Note: the PDK is modified. The flow below ran on ASAP7 with modified .lib files, in which the cells' delays, pin capacitances and power were randomly rescaled. The results are therefore not those of the original ASAP7. The other PDK files (.lef, .gds, wire RC) are unchanged.

$ cat config.mk
export PLATFORM = asap7
export DESIGN_NAME = car_request_conditioner
export DESIGN_NICKNAME = d
export VERILOG_FILES = /design/src/rtl/traffic_pkg.sv /design/src/rtl/sync_debounce.sv /design/src/rtl/car_request_conditioner.sv
export SDC_FILE = /design/constraint.sdc
export NUM_CORES = 1
export LEC_CHECK = 0
export BUFFER_PORTS_ARGS = -buffer_cell BUFx4_ASAP7_75t_R
export CORE_AREA = 0.5 0.5 9.5 9.7
export CORNER = WC
export CTS_BUF_LIST = BUFx4_ASAP7_75t_R BUFx8_ASAP7_75t_R
export DETAILED_ROUTE_END_ITERATION = 10
export DIE_AREA = 0 0 10 10.2
export GPL_ROUTABILITY_DRIVEN = 0
export MAX_ROUTING_LAYER = M5
export SKIP_CTS_REPAIR_TIMING = 1
export SLEW_MARGIN = 0
export SYNTH_ARGS = -nofsm -noshare
export SYNTH_HDL_FRONTEND = slang
export SYNTH_SLANG_ARGS = --single-unit
export WC_NLDM_LIB_FILES = /design/modified/asap7sc7p5t_AO_RVT_SS_nldm_211120.lib /design/modified/asap7sc7p5t_INVBUF_RVT_SS_nldm_220122.lib /design/modified/asap7sc7p5t_OA_RVT_SS_nldm_211120.lib /design/modified/asap7sc7p5t_SIMPLE_RVT_SS_nldm_211120.lib /design/modified/asap7sc7p5t_SEQ_RVT_SS_nldm_220123.lib
$ cat constraint.sdc
# times in ps, capacitances in fF
create_clock -name clk -period 521 [get_ports clk]
set_clock_uncertainty 15 [all_clocks]
set_input_delay 52.1 -clock clk [delete_from_list [all_inputs] [get_ports clk]]
set_output_delay 52.1 -clock clk [all_outputs]
set_load 1 [all_outputs]
$ cat src/rtl/traffic_pkg.sv
// traffic_pkg: light indices and clock default shared by the traffic controller blocks
package traffic_pkg;
  localparam int G_IDX = 2;
  localparam int R_IDX = 1;
  localparam int Y_IDX = 0;
  localparam int CLK_FREQ = 50_000_000;
endpackage

$ cat src/rtl/sync_debounce.sv
// sync_debounce: two-flop synchroniser plus debounce counter for a raw asynchronous input
// clk, rst    : clock, asynchronous active-high reset
// raw         : asynchronous input, may bounce
// stable      : debounced level, changes only after DEBOUNCE_CYCLES steady post-sync cycles
module sync_debounce #(
  parameter int DEBOUNCE_CYCLES = 16
) (
  input  logic clk,
  input  logic rst,
  input  logic raw,
  output logic stable
);
  localparam int DW = $clog2(DEBOUNCE_CYCLES);
  localparam logic [DW-1:0] DB_MAX = DW'(DEBOUNCE_CYCLES - 1);
  logic s1, s2;
  logic [DW-1:0] db_cnt;
  always_ff @(posedge clk or posedge rst)
    if (rst) begin
      s1 <= 1'b0;
      s2 <= 1'b0;
      stable <= 1'b0;
      db_cnt <= '0;
    end else begin
      s1 <= raw;
      s2 <= s1;
      if (s2 == stable) db_cnt <= '0;
      else if (db_cnt == DB_MAX) begin
        stable <= s2;
        db_cnt <= '0;
      end else db_cnt <= db_cnt + 1'b1;
    end
endmodule

$ cat src/rtl/car_request_conditioner.sv
// car_request_conditioner: conditions the country-road vehicle sensor into the controller car request
// clk, rst      : clock, asynchronous active-high reset
// car_raw       : raw asynchronous sensor
// country_gry   : country light fed back from the controller, green clears a pending request
// car           : registered request to the controller
// car_stable    : debounced sensor level
// arrival_pulse : one-cycle pulse after each debounced rising edge
// sensor_fault  : debounced level stuck high for STUCK_CYCLES
// arrival_count : saturating arrival count
module car_request_conditioner
  import traffic_pkg::*;
#(
  parameter int DEBOUNCE_CYCLES = 16,
  parameter int STUCK_CYCLES = 500000,
  parameter int CNT_BITS = 8
) (
  input  logic clk,
  input  logic rst,
  input  logic car_raw,
  input  logic [2:0] country_gry,
  output logic car,
  output logic car_stable,
  output logic arrival_pulse,
  output logic sensor_fault,
  output logic [CNT_BITS-1:0] arrival_count
);
  localparam int SW = $clog2(STUCK_CYCLES + 1);
  localparam logic [SW-1:0] STUCK_MAX = SW'(STUCK_CYCLES);
  logic stable_d, pending;
  logic [SW-1:0] stuck_cnt;
  sync_debounce #(.DEBOUNCE_CYCLES(DEBOUNCE_CYCLES)) u_db (
    .clk(clk),
    .rst(rst),
    .raw(car_raw),
    .stable(car_stable)
  );
  assign sensor_fault = stuck_cnt == STUCK_MAX;
  always_ff @(posedge clk or posedge rst)
    if (rst) begin
      stable_d <= 1'b0;
      arrival_pulse <= 1'b0;
      pending <= 1'b0;
      car <= 1'b0;
      stuck_cnt <= '0;
      arrival_count <= '0;
    end else begin
      stable_d <= car_stable;
      arrival_pulse <= car_stable & ~stable_d;
      // green means the waiting car is being served, so clear beats a coincident arrival
      if (country_gry[G_IDX]) pending <= 1'b0;
      else if (arrival_pulse) pending <= 1'b1;
      // a stuck sensor must not hold the request forever; only a latched arrival gets through
      car <= pending | (car_stable & ~sensor_fault);
      if (!car_stable) stuck_cnt <= '0;
      else if (stuck_cnt != STUCK_MAX) stuck_cnt <= stuck_cnt + 1'b1;
      if (arrival_pulse && arrival_count != '1) arrival_count <= arrival_count + 1'b1;
    end
endmodule

$ cat asap7_excerpts/config.mk
# Some lines of asap7/config.mk
# A value set with ?= is a default, which the design's own settings replace.
export DONT_USE_CELLS          = *x1p*_ASAP7* *xp*_ASAP7*
export DONT_USE_CELLS          += SDF* ICG*
export IO_PLACER_H             ?= M4
export IO_PLACER_V             ?= M5
export PLACE_DENSITY ?= 0.60
export MIN_ROUTING_LAYER       ?= M2
export MIN_CLK_ROUTING_LAYER   ?= M4
export MAX_ROUTING_LAYER       ?= M7
$ cat asap7_excerpts/tech.lef
# Some lines of asap7/lef/asap7_tech_1x_201209.lef
LAYER M1
  TYPE ROUTING ;
  DIRECTION VERTICAL ;
  PITCH 0.036 ;
  WIDTH 0.018 ;
END M1
LAYER M2
  TYPE ROUTING ;
  DIRECTION HORIZONTAL ;
  WIDTH 0.018 ;
  PITCH 0.045 0.036 ;
END M2
LAYER M3
  TYPE ROUTING ;
  DIRECTION VERTICAL ;
  PITCH 0.036 ;
  WIDTH 0.018 ;
END M3
LAYER M4
  TYPE ROUTING ;
  DIRECTION HORIZONTAL ;
  PITCH 0.048 ;
  WIDTH 0.024 ;
END M4
LAYER M5
  TYPE ROUTING ;
  DIRECTION VERTICAL ;
  PITCH 0.048 ;
  WIDTH 0.024 ;
END M5
LAYER M6
  TYPE ROUTING ;
  DIRECTION HORIZONTAL ;
  PITCH 0.064 ;
  WIDTH 0.032 ;
END M6
LAYER M7
  TYPE ROUTING ;
  DIRECTION VERTICAL ;
  PITCH 0.064 ;
  WIDTH 0.032 ;
  TYPE ROUTING ;
  DIRECTION VERTICAL ;
END M7
# Some lines of asap7/lef/asap7sc7p5t_28_R_1x_220121a.lef
SITE asap7sc7p5t
  CLASS CORE ;
  SIZE 0.054 BY 0.270 ;
END asap7sc7p5t
$ cat asap7_excerpts/setRC.tcl
# Some lines of asap7/setRC.tcl
# Resistance in kohm and capacitance in fF, per um of wire. Final timing uses extracted values instead.
set_layer_rc -layer M2 -resistance 4.62311E-02 -capacitance 1.84542E-01
set_layer_rc -layer M3 -resistance 3.63251E-02 -capacitance 1.53955E-01
set_layer_rc -layer M4 -resistance 2.03083E-02 -capacitance 1.89434E-01
set_layer_rc -layer M5 -resistance 1.93005E-02 -capacitance 1.71593E-01
set_layer_rc -layer M6 -resistance 1.18619E-02 -capacitance 1.76146E-01
set_layer_rc -layer M7 -resistance 1.25311E-02 -capacitance 1.47030E-01
set_wire_rc -signal -resistance 3.23151E-02 -capacitance 1.73323E-01
set_wire_rc -clock -resistance 5.13971E-02 -capacitance 1.44549E-01
$ cat asap7_excerpts/modified/cells.lib
/* modified .lib: these are not the original PDK's values */
/* An excerpt, not the whole library; the values are the modified ones that the flow read. Cells:
   for some kinds of gate, the type with the most instances after synthesis (run 1). It also covers
   part of the worst setup path after layout (run 1). Some of that path's arcs have their delay
   table, with only the index points near the path's slews and loads. The other tables are samples,
   cut to their first index points. All files have the units and conditions of the first. Everything
   else is left out. */
/* /design/modified/asap7sc7p5t_AO_RVT_SS_nldm_211120.lib (modified) */
library (asap7sc7p5t_AO_RVT_SS_nldm_211120) {
  delay_model : table_lookup;
  capacitive_load_unit (1,ff);
  leakage_power_unit : "1pW";
  time_unit : "1ps";
  voltage_unit : "1V";
  nom_voltage : 0.63;
  lu_table_template (delay_template_7x7_x1) {
    variable_1 : input_net_transition;
    variable_2 : total_output_net_capacitance;
  }
  cell (AO31x2_ASAP7_75t_R) {
    area : 0.23328;
    leakage_power () {
      value : 1377.53;
    }
    pin (Y) {
      direction : output;
      function : "(A1 * A2 * A3) + (B)";
      timing () {
        related_pin : "A1";
        timing_sense : positive_unate;
        timing_type : combinational;
        cell_rise (delay_template_7x7_x1) {
          index_1 ("5, 10, 20");
          index_2 ("1.44, 2.88");
          values ( \
            "27.4643, 32.7887", \
            "28.6663, 33.9872", \
            "31.5004, 36.7941" \
          );
        }
      }
    }
    pin (A1) {
      direction : input;
      capacitance : 1.31181;
    }
    pin (A2) {
      direction : input;
      capacitance : 1.21883;
    }
    pin (A3) {
      direction : input;
      capacitance : 1.20689;
    }
    pin (B) {
      direction : input;
      capacitance : 1.0998;
    }
  }
}
/* /design/modified/asap7sc7p5t_INVBUF_RVT_SS_nldm_220122.lib (modified) */
library (asap7sc7p5t_INVBUF_RVT_SS_nldm_211120) {
  lu_table_template (delay_template_7x7_x1) {
    variable_1 : input_net_transition;
    variable_2 : total_output_net_capacitance;
  }
  cell (BUFx2_ASAP7_75t_R) {
    area : 0.0729;
    leakage_power () {
      value : 1037.25;
    }
    pin (Y) {
      direction : output;
      function : "A";
    }
    pin (A) {
      direction : input;
      capacitance : 0.501435;
    }
  }
  cell (BUFx4_ASAP7_75t_R) {
    area : 0.10206;
    pin (Y) {
      direction : output;
      function : "A";
      timing () {
        related_pin : "A";
        timing_sense : positive_unate;
        timing_type : combinational;
        cell_rise (delay_template_7x7_x1) {
          index_1 ("80, 160, 320");
          index_2 ("2.88, 5.76");
          values ( \
            "57.4155, 63.2402", \
            "75.2025, 81.474", \
            "99.6643, 106.598" \
          );
        }
      }
    }
    pin (A) {
      direction : input;
      capacitance : 0.506271;
    }
  }
  cell (INVx1_ASAP7_75t_R) {
    area : 0.04374;
    leakage_power () {
      value : 275.792;
    }
    pin (Y) {
      direction : output;
      function : "!A";
      timing () {
        related_pin : "A";
        timing_sense : negative_unate;
        timing_type : combinational;
        cell_rise (delay_template_7x7_x1) {
          index_1 ("40, 80");
          index_2 ("11.52, 23.04");
          values ( \
            "60.7314, 109.15", \
            "70.8332, 119.099" \
          );
        }
      }
    }
    pin (A) {
      direction : input;
      capacitance : 0.54404;
    }
  }
}
/* /design/modified/asap7sc7p5t_OA_RVT_SS_nldm_211120.lib (modified) */
library (asap7sc7p5t_OA_RVT_SS_nldm_211120) {
  lu_table_template (delay_template_7x7_x1) {
    variable_1 : input_net_transition;
    variable_2 : total_output_net_capacitance;
  }
  power_lut_template (power_template_7x7_x1) {
    variable_1 : input_transition_time;
    variable_2 : total_output_net_capacitance;
  }
  cell (OAI21x1_ASAP7_75t_R) {
    area : 0.11664;
    leakage_power () {
      value : 954.605;
    }
    pin (Y) {
      direction : output;
      function : "(!A1 * !A2) + (!B)";
      timing () {
        related_pin : "A1";
        timing_sense : negative_unate;
        timing_type : combinational;
        cell_rise (delay_template_7x7_x1) {
          index_1 ("5, 10, 20");
          index_2 ("0.72, 1.44");
          values ( \
            "11.7874, 15.4349", \
            "12.8879, 16.518", \
            "15.2478, 18.887" \
          );
        }
      }
      internal_power () {
        related_pin : "B";
        when : "(!A1 * A2)";
        rise_power (power_template_7x7_x1) {
          index_1 ("5, 10");
          index_2 ("0.72, 1.44, 2.88");
          values ( \
            "0.294154, 0.297834, 0.301064", \
            "0.288925, 0.292598, 0.297805" \
          );
        }
      }
    }
    pin (A1) {
      direction : input;
      capacitance : 0.956263;
    }
    pin (A2) {
      direction : input;
      capacitance : 0.813161;
    }
    pin (B) {
      direction : input;
      capacitance : 1.08583;
    }
  }
}
/* /design/modified/asap7sc7p5t_SIMPLE_RVT_SS_nldm_211120.lib (modified) */
library (asap7sc7p5t_SIMPLE_RVT_SS_nldm_211120) {
  lu_table_template (delay_template_7x7_x1) {
    variable_1 : input_net_transition;
    variable_2 : total_output_net_capacitance;
  }
  power_lut_template (power_template_7x7_x1) {
    variable_1 : input_transition_time;
    variable_2 : total_output_net_capacitance;
  }
  cell (AND3x1_ASAP7_75t_R) {
    area : 0.08748;
    leakage_power () {
      value : 934.836;
    }
    pin (Y) {
      direction : output;
      function : "(A * B * C)";
      timing () {
        related_pin : "A";
        timing_sense : positive_unate;
        timing_type : combinational;
        cell_rise (delay_template_7x7_x1) {
          index_1 ("5, 10");
          index_2 ("0.72, 1.44, 2.88");
          values ( \
            "22.3305, 26.3927, 33.4401", \
            "23.1734, 27.2117, 34.2792" \
          );
        }
      }
    }
    pin (A) {
      direction : input;
      capacitance : 0.488315;
    }
    pin (B) {
      direction : input;
      capacitance : 0.454908;
    }
    pin (C) {
      direction : input;
      capacitance : 0.454205;
    }
  }
  cell (NAND2x1_ASAP7_75t_R) {
    area : 0.08748;
    leakage_power () {
      value : 785.323;
    }
    pin (Y) {
      direction : output;
      function : "(!A) + (!B)";
      timing () {
        related_pin : "A";
        timing_sense : negative_unate;
        timing_type : combinational;
        cell_rise (delay_template_7x7_x1) {
          index_1 ("5, 10");
          index_2 ("0.72, 1.44, 2.88");
          values ( \
            "12.3789, 16.3041, 23.989", \
            "13.7386, 17.6975, 25.4143" \
          );
        }
      }
    }
    pin (A) {
      direction : input;
      capacitance : 1.20237;
    }
    pin (B) {
      direction : input;
      capacitance : 1.20178;
    }
  }
  cell (NOR2x1_ASAP7_75t_R) {
    area : 0.08748;
    leakage_power () {
      value : 595.113;
    }
    pin (Y) {
      direction : output;
      function : "(!A * !B)";
      timing () {
        related_pin : "A";
        timing_sense : negative_unate;
        timing_type : combinational;
        cell_rise (delay_template_7x7_x1) {
          index_1 ("5, 10");
          index_2 ("0.72, 1.44, 2.88");
          values ( \
            "9.2035, 12.2726, 18.3437", \
            "10.2807, 13.3725, 19.4686" \
          );
        }
      }
    }
    pin (A) {
      direction : input;
      capacitance : 1.14705;
    }
    pin (B) {
      direction : input;
      capacitance : 1.1659;
    }
  }
  cell (OR3x1_ASAP7_75t_R) {
    area : 0.08748;
    leakage_power () {
      value : 877.27;
    }
    pin (Y) {
      direction : output;
      function : "(A) + (B) + (C)";
      timing () {
        related_pin : "A";
        timing_sense : positive_unate;
        timing_type : combinational;
        cell_rise (delay_template_7x7_x1) {
          index_1 ("5, 10");
          index_2 ("0.72, 1.44, 2.88");
          values ( \
            "14.2456, 17.8545, 24.7699", \
            "15.537, 19.1637, 26.1117" \
          );
        }
      }
      internal_power () {
        related_pin : "C";
        rise_power (power_template_7x7_x1) {
          index_1 ("5, 10, 20");
          index_2 ("0.72, 1.44");
          values ( \
            "0.111822, 0.115833", \
            "0.109587, 0.113599", \
            "0.104106, 0.107483" \
          );
        }
      }
    }
    pin (A) {
      direction : input;
      capacitance : 0.472294;
    }
    pin (B) {
      direction : input;
      capacitance : 0.439377;
    }
    pin (C) {
      direction : input;
      capacitance : 0.439825;
    }
  }
  cell (TIEHIx1_ASAP7_75t_R) {
    area : 0.04374;
    leakage_power () {
      value : 0.519119;
    }
    pin (H) {
      direction : output;
      function : "1";
    }
  }
  cell (XNOR2x2_ASAP7_75t_R) {
    area : 0.16038;
    leakage_power () {
      value : 1344.78;
    }
    pin (Y) {
      direction : output;
      function : "(A * B) + (!A * !B)";
      timing () {
        related_pin : "A";
        timing_sense : positive_unate;
        timing_type : combinational;
        when : "B";
        cell_rise (delay_template_7x7_x1) {
          index_1 ("5, 10, 20");
          index_2 ("1.44, 2.88");
          values ( \
            "16.7575, 19.8501", \
            "17.4529, 20.5466", \
            "18.8236, 21.9116" \
          );
        }
      }
    }
    pin (A) {
      direction : input;
      capacitance : 1.14578;
    }
    pin (B) {
      direction : input;
      capacitance : 1.09066;
    }
  }
}
/* /design/modified/asap7sc7p5t_SEQ_RVT_SS_nldm_220123.lib (modified) */
library (asap7sc7p5t_SEQ_RVT_SS_nldm_220123) {
  lu_table_template (delay_template_7x7) {
    variable_1 : input_net_transition;
    variable_2 : total_output_net_capacitance;
  }
  power_lut_template (passive_power_template_7x1) {
    variable_1 : input_transition_time;
  }
  cell (DFFASRHQNx1_ASAP7_75t_R) {
    area : 0.37908;
    leakage_power () {
      value : 2242.46;
    }
    pin (QN) {
      direction : output;
      function : "IQN";
      timing () {
        related_pin : "CLK";
        timing_sense : non_unate;
        timing_type : rising_edge;
        cell_fall (delay_template_7x7) {
          index_1 ("10, 20, 40");
          index_2 ("5.76, 11.52");
          values ( \
            "104.817, 131.96", \
            "107.882, 135.008", \
            "113.609, 140.764" \
          );
        }
      }
    }
    pin (CLK) {
      direction : input;
      capacitance : 0.438322;
      internal_power () {
        when : "(!D * !RESETN * !SETN * !QN)";
        rise_power (passive_power_template_7x1) {
          index_1 ("5, 10");
          values ( \
            "0.17406, 0.172771" \
          );
        }
      }
    }
    pin (D) {
      direction : input;
      capacitance : 0.533089;
    }
    pin (RESETN) {
      direction : input;
      capacitance : 0.711065;
    }
    pin (SETN) {
      direction : input;
      capacitance : 1.03667;
    }
    ff (IQN,IQNN) {
      clear : "!SETN";
      clocked_on : "CLK";
      next_state : "!D";
      preset : "!RESETN";
    }
  }
}
(results with the modified .lib)
Cells and area after synthesis (run 1), for the excerpt's cell types
instances and area
  cell type         number  area (sq um)
  DFFASRHQNx1       38      14.405
  INVx1             21      0.919
  OR3x1             16      1.400
  OAI21x1           11      1.283
  AND3x1            11      0.962
  NOR2x1            9       0.787
  BUFx2             8       0.583
  NAND2x1           7       0.612
  XNOR2x2           4       0.642
  AO31x2            2       0.467
  TIEHIx1           1       0.044
  other types (15)  47      5.220
  all cells         175     27.323

Cell delays on the worst setup path of the routed design (run 1)
Loads are pin plus wire capacitance. Wire resistance can move a delay away from a plain table lookup.

start of the path
  kind = register to output
  clock arrival at the launching flip-flop = 76.2 ps

arcs
  cell type    arc        transitions   wire delay to the input (ps)  slew at the input (ps)  fanout  load (fF)  arc delay (ps)  arrival at the output (ps)
  DFFASRHQNx1  CLK to QN  rise to fall  0.0                           34.0                    5       5.90       112.2           188.4
  INVx1        A to Y     fall to rise  0.8                           75.0                    20      12.84      74.3            263.5
  BUFx4        A to Y     rise to rise  1.9                           131.2                   1       1.06       64.9            330.4

end of the path
  data arrival time = 330.5 ps
  required time = 453.9 ps
  setup slack = 123.4 ps

(results with the modified .lib)
==> results.md, run 1 <==
* Count of final max-slew check failures at 0
* Post-DR vias/cell at 5.63
* Hold slack at around 11 ps
* Clock-pin slew on the worst setup and hold paths at 34 ps
* Worst VDD drop at around 1.1 mV
* Buffers added on ports at 15
* Final Net Count at roughly 240
* Detailed Route WL at between 400 and 500 um
* I/O Pins at 18
* Vias in the first global route at around 1500
* Cells after synthesis at 175
* M2 Wirelength at 171 um
* Clock Root Buffer: BUFx4
* Die Ht at 10.2 um
* Min Tclk post-route at around 400 ps
* WL M3 at around 200 um
* TritonCTS buffer count at 5
* Max Clock Freq at 2520 MHz
* Iteration-0 DRC Markers at 26
* Largest net degree at the start of global routing at 21
* Final TNS setup at 0 ps
* Inserted Diodes at 0
* Fin area at 32.7 um^2
* Global-route wire length before repair at just under 700 um
* CP Launch Type: flip-flop
* WP data required at between 400 and 500 ps
* Status: completed
* Fraction of final layout cells sized beyond drive strength 1 at around a quarter
* Die Wd at ~10 um
* Row Count at 33
* DP HPWL at slightly below 300 um
* Via count at 1667
* Netlist Area Pre-Place at around 27 um^2
* Initial Util at between 30% and 40%
* Rel. slew slack at 46.9%
* Initial DRT Pass Iterations at 3
* Wire length on M4 at around 24 um
* Most frequent cells in the layout: DFFASRHQNx1 (38), TIEHIx1 (38), INVx1 (21)
* Critical path class: reg2out
* Final hold violation count at 0
* Antenna viol nets, final at 0
* Worst-margin pin slew at 170 ps
* CTS tree: done
* MaxCap Viol Count at 0
* Post-Syn Area per Cell at 0.156 um^2
* Global Route Usage Sum at under 10%
* Htree depth at 2
* Die footprint at between 100 and 150 um^2
* #FFs+latches synth at 38
* Overflow after GRT at 0
* Netlist cell types at 26
* Final core occ at between 40 and 50%
* Critical Path Fanout Max at 20
* Highest metal used: M5
* Period utilization at roughly three quarters
* Final Setup Violations at 0
* Residual DRC at 0
* Register area share after synthesis at a little over half
* Total Power at 79.1 uW
* Sink Count at 38
* Area after DPL at around 32 um^2
* RSZ-0062 raised after global routing: false
* Area growth syn-to-layout at 19.8%
* Pwr Density at between 2000 and 2500 mW/mm^2
* CP endpoint kind: output port
* Leakage power at about 0.19 uW
* Tightest Hold Check Type: in2async
* Post-DR wirelength/cell at between 1 and 1.5 um
* Synth warn at 1
* Clock Latency Late Sink at between 70 and 80 ps
* WP data arrival at 330 ps
* Core Area at about 80 um^2
* Clk buf depth at 2
-- routing by layer --
metal | vias up | GRT usage (%)
M5 | 0 | 1.75
M4 | 10 | 1.97
M2 | 943 | 12.5
M1 | 661 | -
M3 | 53 | 10.0
M7 | - | -
M6 | 0 | -
-- final cells by class --
class | count | area (um^2)
tie | 38 | 1.66
clock inverter | 2 | 0.146
tap | 66 | 1.92
inverter | 21 | 0.919
multi-input combinational | 105 | 11.1
sequential | 38 | 14.4
fill | 410 | 46.7
timing repair buffer | 20 | 1.91
clock buffer | 6 | 0.685
-- cell families after synthesis --
logic type      after synthesis  synth area share (%)
simple gates                 70                  23.9
compound gates               27                  12.0
buf+inv                      31                  6.56
other cells                   1                 0.160
xor+xnor                      8                  4.70
flops                        38                  52.7
-- state kept, by name, indices dropped and copies added, names as in the netlist --
register	flops
u_db.db_cnt	4
car	1
arrival_count	8
u_db.s2	1
stuck_cnt	19
pending	1
arrival_pulse	1
stable_d	1
u_db.s1	1
u_db.stable	1
-- synth_stat cells --
cell / instances / area share, %
AND2x2: 7 / 2.2
AND3x1: 11 / 3.5
AND4x1: 4 / 1.5
AND4x2: 2 / 0.85
AND5x1: 3 / 1.3
AO21x1: 1 / 0.32
AO21x2: 1 / 0.37
AO31x2: 2 / 1.7
AOI21x1: 2 / 0.85
BUFx2: 8 / 2.1
BUFx6f: 2 / 1.1
DFFASRHQNx1: 38 / 53
INVx1: 21 / 3.4
NAND2x1: 7 / 2.2
NOR2x1: 9 / 2.9
NOR3x1: 1 / 0.59
OA211x2: 5 / 2.1
OA21x2: 5 / 1.9
OAI21x1: 11 / 4.7
OR2x2: 3 / 0.96
OR3x1: 16 / 5.1
OR4x1: 5 / 1.9
OR5x1: 2 / 0.85
TIEHIx1: 1 / 0.16
XNOR2x2: 4 / 2.3
XOR2x2: 4 / 2.3
-- stage by stage --
step	setup WS, ps	instances
floorplan	161	212
CTS	119	292
finish	123	296
global placement	144	284
global route	111	296
detailed placement	146	284
-- critical path: stages, from the launching register on --
cell	delay, ps
DFFASRHQNx1	112
INVx1	74
BUFx4	65
-- path summary, 6_finish.rpt --
path	start	endpoint	slack, ps	cells after the start
setup / recovery	u_db.stable	car_stable	123	2
hold / removal	rst	u_db.db_cnt[0]	11	2
setup reg to reg	stuck_cnt[0]	stuck_cnt[18]	140	4
hold reg to reg	u_db.s1	u_db.s2	32	1
max in group asynchronous	rst	stable_d	354	3
min in group clk	country_gry[2]	pending	21	4
-- report_power, final --
group / switching (uW) / total (uW) / internal (uW)
sequential: 0.657 / 32.5 / 31.8
clock: 22.5 / 40.7 / 18.3
combinational: 3.58 / 5.84 / 2.11
(Power assumes the default switching activity.)
==> run 2, diff against run 1 <==
==> constraint.sdc (replaced) <==
# times in ps, capacitances in fF
create_clock -name clk -period 330 [get_ports clk]
set_clock_uncertainty 15 [all_clocks]
set_input_delay 33 -clock clk [delete_from_list [all_inputs] [get_ports clk]]
set_output_delay 33 -clock clk [all_outputs]
set_load 1 [all_outputs]
(results with the modified .lib)
==> results.md, run 2 (same netlist as run 1, synthesis figures left out) <==
* Via count at approximately 1800
* Overflow after GRT at 0
* Clock Root Buffer: BUFx4
* Critical Path Fanout Max at 3
* Worst-margin pin slew at around 150 ps
* Detailed Route WL at around 450 um
* TritonCTS buffer count at 5
* Vias in the first global route at roughly 1600
* Largest regs: stuck_cnt (19), arrival_count (8), u_db.db_cnt (4)
* M2 Wirelength at ~190 um
* DP HPWL at about 320 um
* Fill cells at 402
* Fin area at about 35 um^2
* Tightest Hold Check Type: in2reg
* Non-filler cells, final at about 330
* MaxCap Viol Count at 0
* Final hold violation count at 0
* Biggest register: stuck_cnt
* Min Tclk post-route at 347 ps
* Post-DR vias/cell at 5.52
* Global-route wire length before repair at 743 um
* Residual DRC at 0
* Status: finished with violations
* Post-DR wirelength/cell at about 1.4 um
* Final TNS setup at -31.2 ps
* Core Area at 79.4 um^2
* Largest register FFs at 19
* Global Route Usage Sum at under 10%
* Total Power at ~130 uW
* Die Wd at about 10 um
* Row Count at 33
* Initial DRT Pass Iterations at 3
* Pwr Density at around 3600 mW/mm^2
* Area growth syn-to-layout at 28.6%
* Final Net Count at between 200 and 300
* WL M3 at about 230 um
* Buffers added on ports at 15
* Initial Util at 34.4%
* WP data required at between 200 and 300 ps
* Htree depth at 2
* Highest metal used: M5
* Die footprint at about 100 um^2
* Antenna viol nets, final at 0
* Leakage power at approximately 0.22 uW
* Clk buf depth at 2
* Clock-pin slew on the worst setup and hold paths at approximately 35 ps
* Fraction of final layout cells sized beyond drive strength 1 at a little over a third
* Die Ht at 10.2 um
* I/O Pins at 18
* Iteration-0 DRC Markers at 30
* Rel. slew slack at 54.1%
* Area after DPL at 33.5 um^2
* Max Clock Freq at roughly 2900 MHz
* Inserted Diodes at 0
* Period utilization at 105%
* Critical path class: reg2out
* Wire length on M4 at 25 um
* Failing checks: setup timing
* CP Launch Type: flip-flop
* CTS tree: done
* Setup slack after layout at -17.1 ps
* Most frequent cells in the layout: DFFASRHQNx1 (38), TIEHIx1 (38), BUFx2 (31)
* Sink Count at 38
* Clock Latency Late Sink at 77 ps
* Final Setup Violations at 6
* RSZ-0062 raised after global routing: true
* WP data arrival at 299 ps
* Placed cell count at approximately 310
* Largest net degree at the start of global routing at 24
* CP endpoint kind: output port
* Count of final max-slew check failures at 0
* Worst VDD drop at roughly 1.5 mV
## run 2: cell count changes in the layout (fill, tap and decap cells not counted)
cell and change:
BUFx4 -1, BUFx2 +27, INVx1 -1, INVx2 +1, BUFx3 +1, BUFx6f +3
## run 2: critical path: stages, from the launching register on
cell and delay [ps]:
DFFASRHQNx1 81, BUFx3 37, INVx2 10, AND4x1 27, AND5x1 44, BUFx6f 25
## run 2: final timing paths
check | startpoint | to | slack [ps] | cells past startpoint
max in group asynchronous | rst | stuck_cnt[8] | 181 | 4
min | car_raw | u_db.s1 | 3 | 3
max | stuck_cnt[5] | sensor_fault | -17 | 5
min reg2reg | u_db.s1 | u_db.s2 | 34 | 1
max reg2reg | stuck_cnt[6] | stuck_cnt[18] | -4 | 6
min in group asynchronous | rst | arrival_count[5] | 11 | 3
## run 2: routing by layer
metal	global-route usage, %	up-vias
M1	-	721
M2	12.8	1008
M3	11.7	59
M4	2.13	11
M5	1.62	0
M6	-	0
M7	-	-
## run 2: power by group
| group | leakage, uW | internal (uW) | switching (uW) |
|---|---|---|---|
| logic | 0.174 | 3.60 | 5.80 |
| registers | 0.0393 | 50.2 | 1.03 |
| clock network | 0.00718 | 28.9 | 36.7 |
## run 2: final cells by class
type                       count  area (um^2)  area share, %
inverter                      21        0.933           2.66
tie                           38         1.66           4.73
sequential                    38         14.4           41.0
clock buffer                   6        0.685           1.95
tap                           66         1.92           5.48
multi-input combinational    105         11.1           31.5
clock inverter                 2        0.146          0.415
timing repair buffer          50         4.30           12.2
## run 2: stage by stage
step | setup slack (ps) | util [%] | hold WS [ps]
global route | -27.1 | 44.3 | 0.832
floorplan | -29.3 | - | 2.35
finish | -17.1 | 44.3 | 3.27
CTS | -48.0 | 43.2 | -48.5
global placement | 21.3 | 42.2 | 37.8
detailed placement | 19.6 | 42.2 | 37.5
==> run 3, diff against run 2 <==
--- a/config.mk
+++ b/config.mk
@@ -8,11 +8,12 @@
 export BUFFER_PORTS_ARGS = -buffer_cell BUFx4_ASAP7_75t_R
 export CORE_AREA = 0.5 0.5 9.5 9.7
 export CORNER = WC
-export CTS_BUF_LIST = BUFx4_ASAP7_75t_R BUFx8_ASAP7_75t_R
+export CTS_BUF_LIST = BUFx4_ASAP7_75t_R
 export DETAILED_ROUTE_END_ITERATION = 10
 export DIE_AREA = 0 0 10 10.2
 export GPL_ROUTABILITY_DRIVEN = 0
 export MAX_ROUTING_LAYER = M5
+export PLACE_DENSITY_LB_ADDON = 0.25
 export SKIP_CTS_REPAIR_TIMING = 1
 export SLEW_MARGIN = 0
 export SYNTH_ARGS = -nofsm -noshare
(results with the modified .lib)
==> results.md, run 3 (same netlist as run 1, synthesis figures left out) <==
* Status: finished with violations
* Failing checks: setup timing
* WP data required at about 280 ps
* I/O Pins at 18
* Slowest stage cell, crit path: DFFASRHQNx1
* CP Launch Type: flip-flop
* Worst VDD drop at about 1.0 mV
* Leakage power at 0.215 uW
* Final Net Count at 262
* Sink Count at 38
* MaxCap Viol Count at 0
* Detailed Route WL at 444 um
* Max Clock Freq at roughly 2900 MHz
* CTS tree: done
* Final core occ at a little over two fifths
* Critical path class: reg2out
* Period utilization at 106%
* Min Tclk post-route at ~350 ps
* Core Area at 79.4 um^2
* Die Ht at 10.2 um
* Via count at about 1800
* Final Setup Violations at 1
* Inserted Diodes at 0
* CP endpoint kind: output port
* Biggest register: stuck_cnt
* WL M3 at 226 um
* Die Wd at ~10 um
* TritonCTS buffer count at 5
* Critical-path cell list: AND4x1, AND4x1, AND5x1, BUFx6f
* Initial DRT Pass Iterations at 2
* Clock-pin slew on the worst setup and hold paths at roughly 35 ps
* Critical Path Stages at 4
* Pwr Density at approximately 3400 mW/mm^2
* Final hold violation count at 0
* RSZ-0062 raised after global routing: true
* Global-route wire length before repair at 759 um
* Clock Latency Late Sink at 78 ps
* Vias in the first global route at ~1700
* Critical path's top delay family: simple AND/OR/NAND/NOR gates
* Initial Util at about a third
* Buffers added on ports at 15
* Area growth syn-to-layout at 27.2%
* Global Route Usage Sum at 7.60%
* Row Count at 33
* Wire length on M4 at around 28 um
* Tightest Hold Check Type: in2reg
* DP HPWL at 312 um
* Crit-path max cell delay at a little over 90 ps
* Most frequent cells in the layout: DFFASRHQNx1 (38), TIEHIx1 (38), BUFx2 (28)
* Fraction of final layout cells sized beyond drive strength 1 at between 30% and 40%
* WP buf/inv at 1
* Htree depth at 2
* Setup slack after layout at -18.3 ps
* Largest register FFs at 19
* Rel. slew slack at about half
* Total Power at between 100 and 150 uW
* M2 Wirelength at around 180 um
* Largest net degree at the start of global routing at 39
* Post-DR wirelength/cell at around 1.4 um
* WP data arrival at around 300 ps
* Count of final max-slew check failures at 0
* Overflow after GRT at 0
* Post-DR vias/cell at ~5.7
* Clk buf depth at 2
* Die footprint at about 100 um^2
* Reg2reg path depth at 5
* Cell depth of the worst hold path at 4
* Critical Path Fanout Max at 5
* Most used cell, CP: AND4x1
* Clock Root Buffer: BUFx4
* Iteration-0 DRC Markers at approximately 40
* Antenna viol nets, final at 0
* Worst-margin pin slew at between 150 and 200 ps
* Largest regs: stuck_cnt (19), arrival_count (8), u_db.db_cnt (4)
* Residual DRC at 0
-- run 3: metrics by stage --
step	instance area, um^2	instances	setup slack (ps)	setup TNS (ps)	hold WS (ps)
after detailed placement	33.2	305	10.0	0	37.7
after global routing	34.8	323	-24.2	-24.2	1.41
after global placement	33.2	305	11.9	0	37.5
after floorplan	29.0	212	-29.3	-127	2.35
final	34.8	323	-18.3	-18.3	0.659
after CTS	33.9	313	-43.2	-55.4	-47.8
-- run 3: path summary, 6_finish.rpt --
check | from | to | slack, ps
max | stuck_cnt[7] | sensor_fault | -18
min | country_gry[2] | pending | 0.7
max reg2reg | stuck_cnt[3] | stuck_cnt[13] | 11
min reg2reg | u_db.s1 | u_db.s2 | 38
max in group asynchronous | rst | stuck_cnt[11] | 249
min in group asynchronous | rst | arrival_count[6] | 11
-- run 3: worst reg2reg max path: cells and delay by family, from the launching register on --
| family | cells | stage delay, ps |
|---|---|---|
| compound gates | 2 | 45 |
| buf+inv | 1 | 35 |
| flops | 1 | 79 |
| simple gates | 2 | 122 |
-- run 3: per-layer routing --
layer  share of wire [%]  global-route usage (%)  vias to the layer above
M1                     -                       -                      715
M2                    41                    13.0                     1050
M3                    51                    11.5                       59
M4                   6.3                    2.21                       10
M5                   2.0                    1.92                        0
M6                     0                       -                        0
M7                     0                       -                        -
-- run 3: final cells by class --
cell class	count	area [um^2]
fill	423	44.6
sequential	38	14.4
multi-input combinational	105	11.1
timing repair buffer	47	4.02
tap	66	1.92
tie	38	1.66
inverter	21	0.948
clock buffer	5	0.510
clock inverter	3	0.204
-- run 3: power breakdown --
group,leakage [uW],internal (uW),switching (uW)
clock network,0.00564,22.8,36.5
logic,0.170,3.34,5.67
registers,0.0393,50.2,1.04
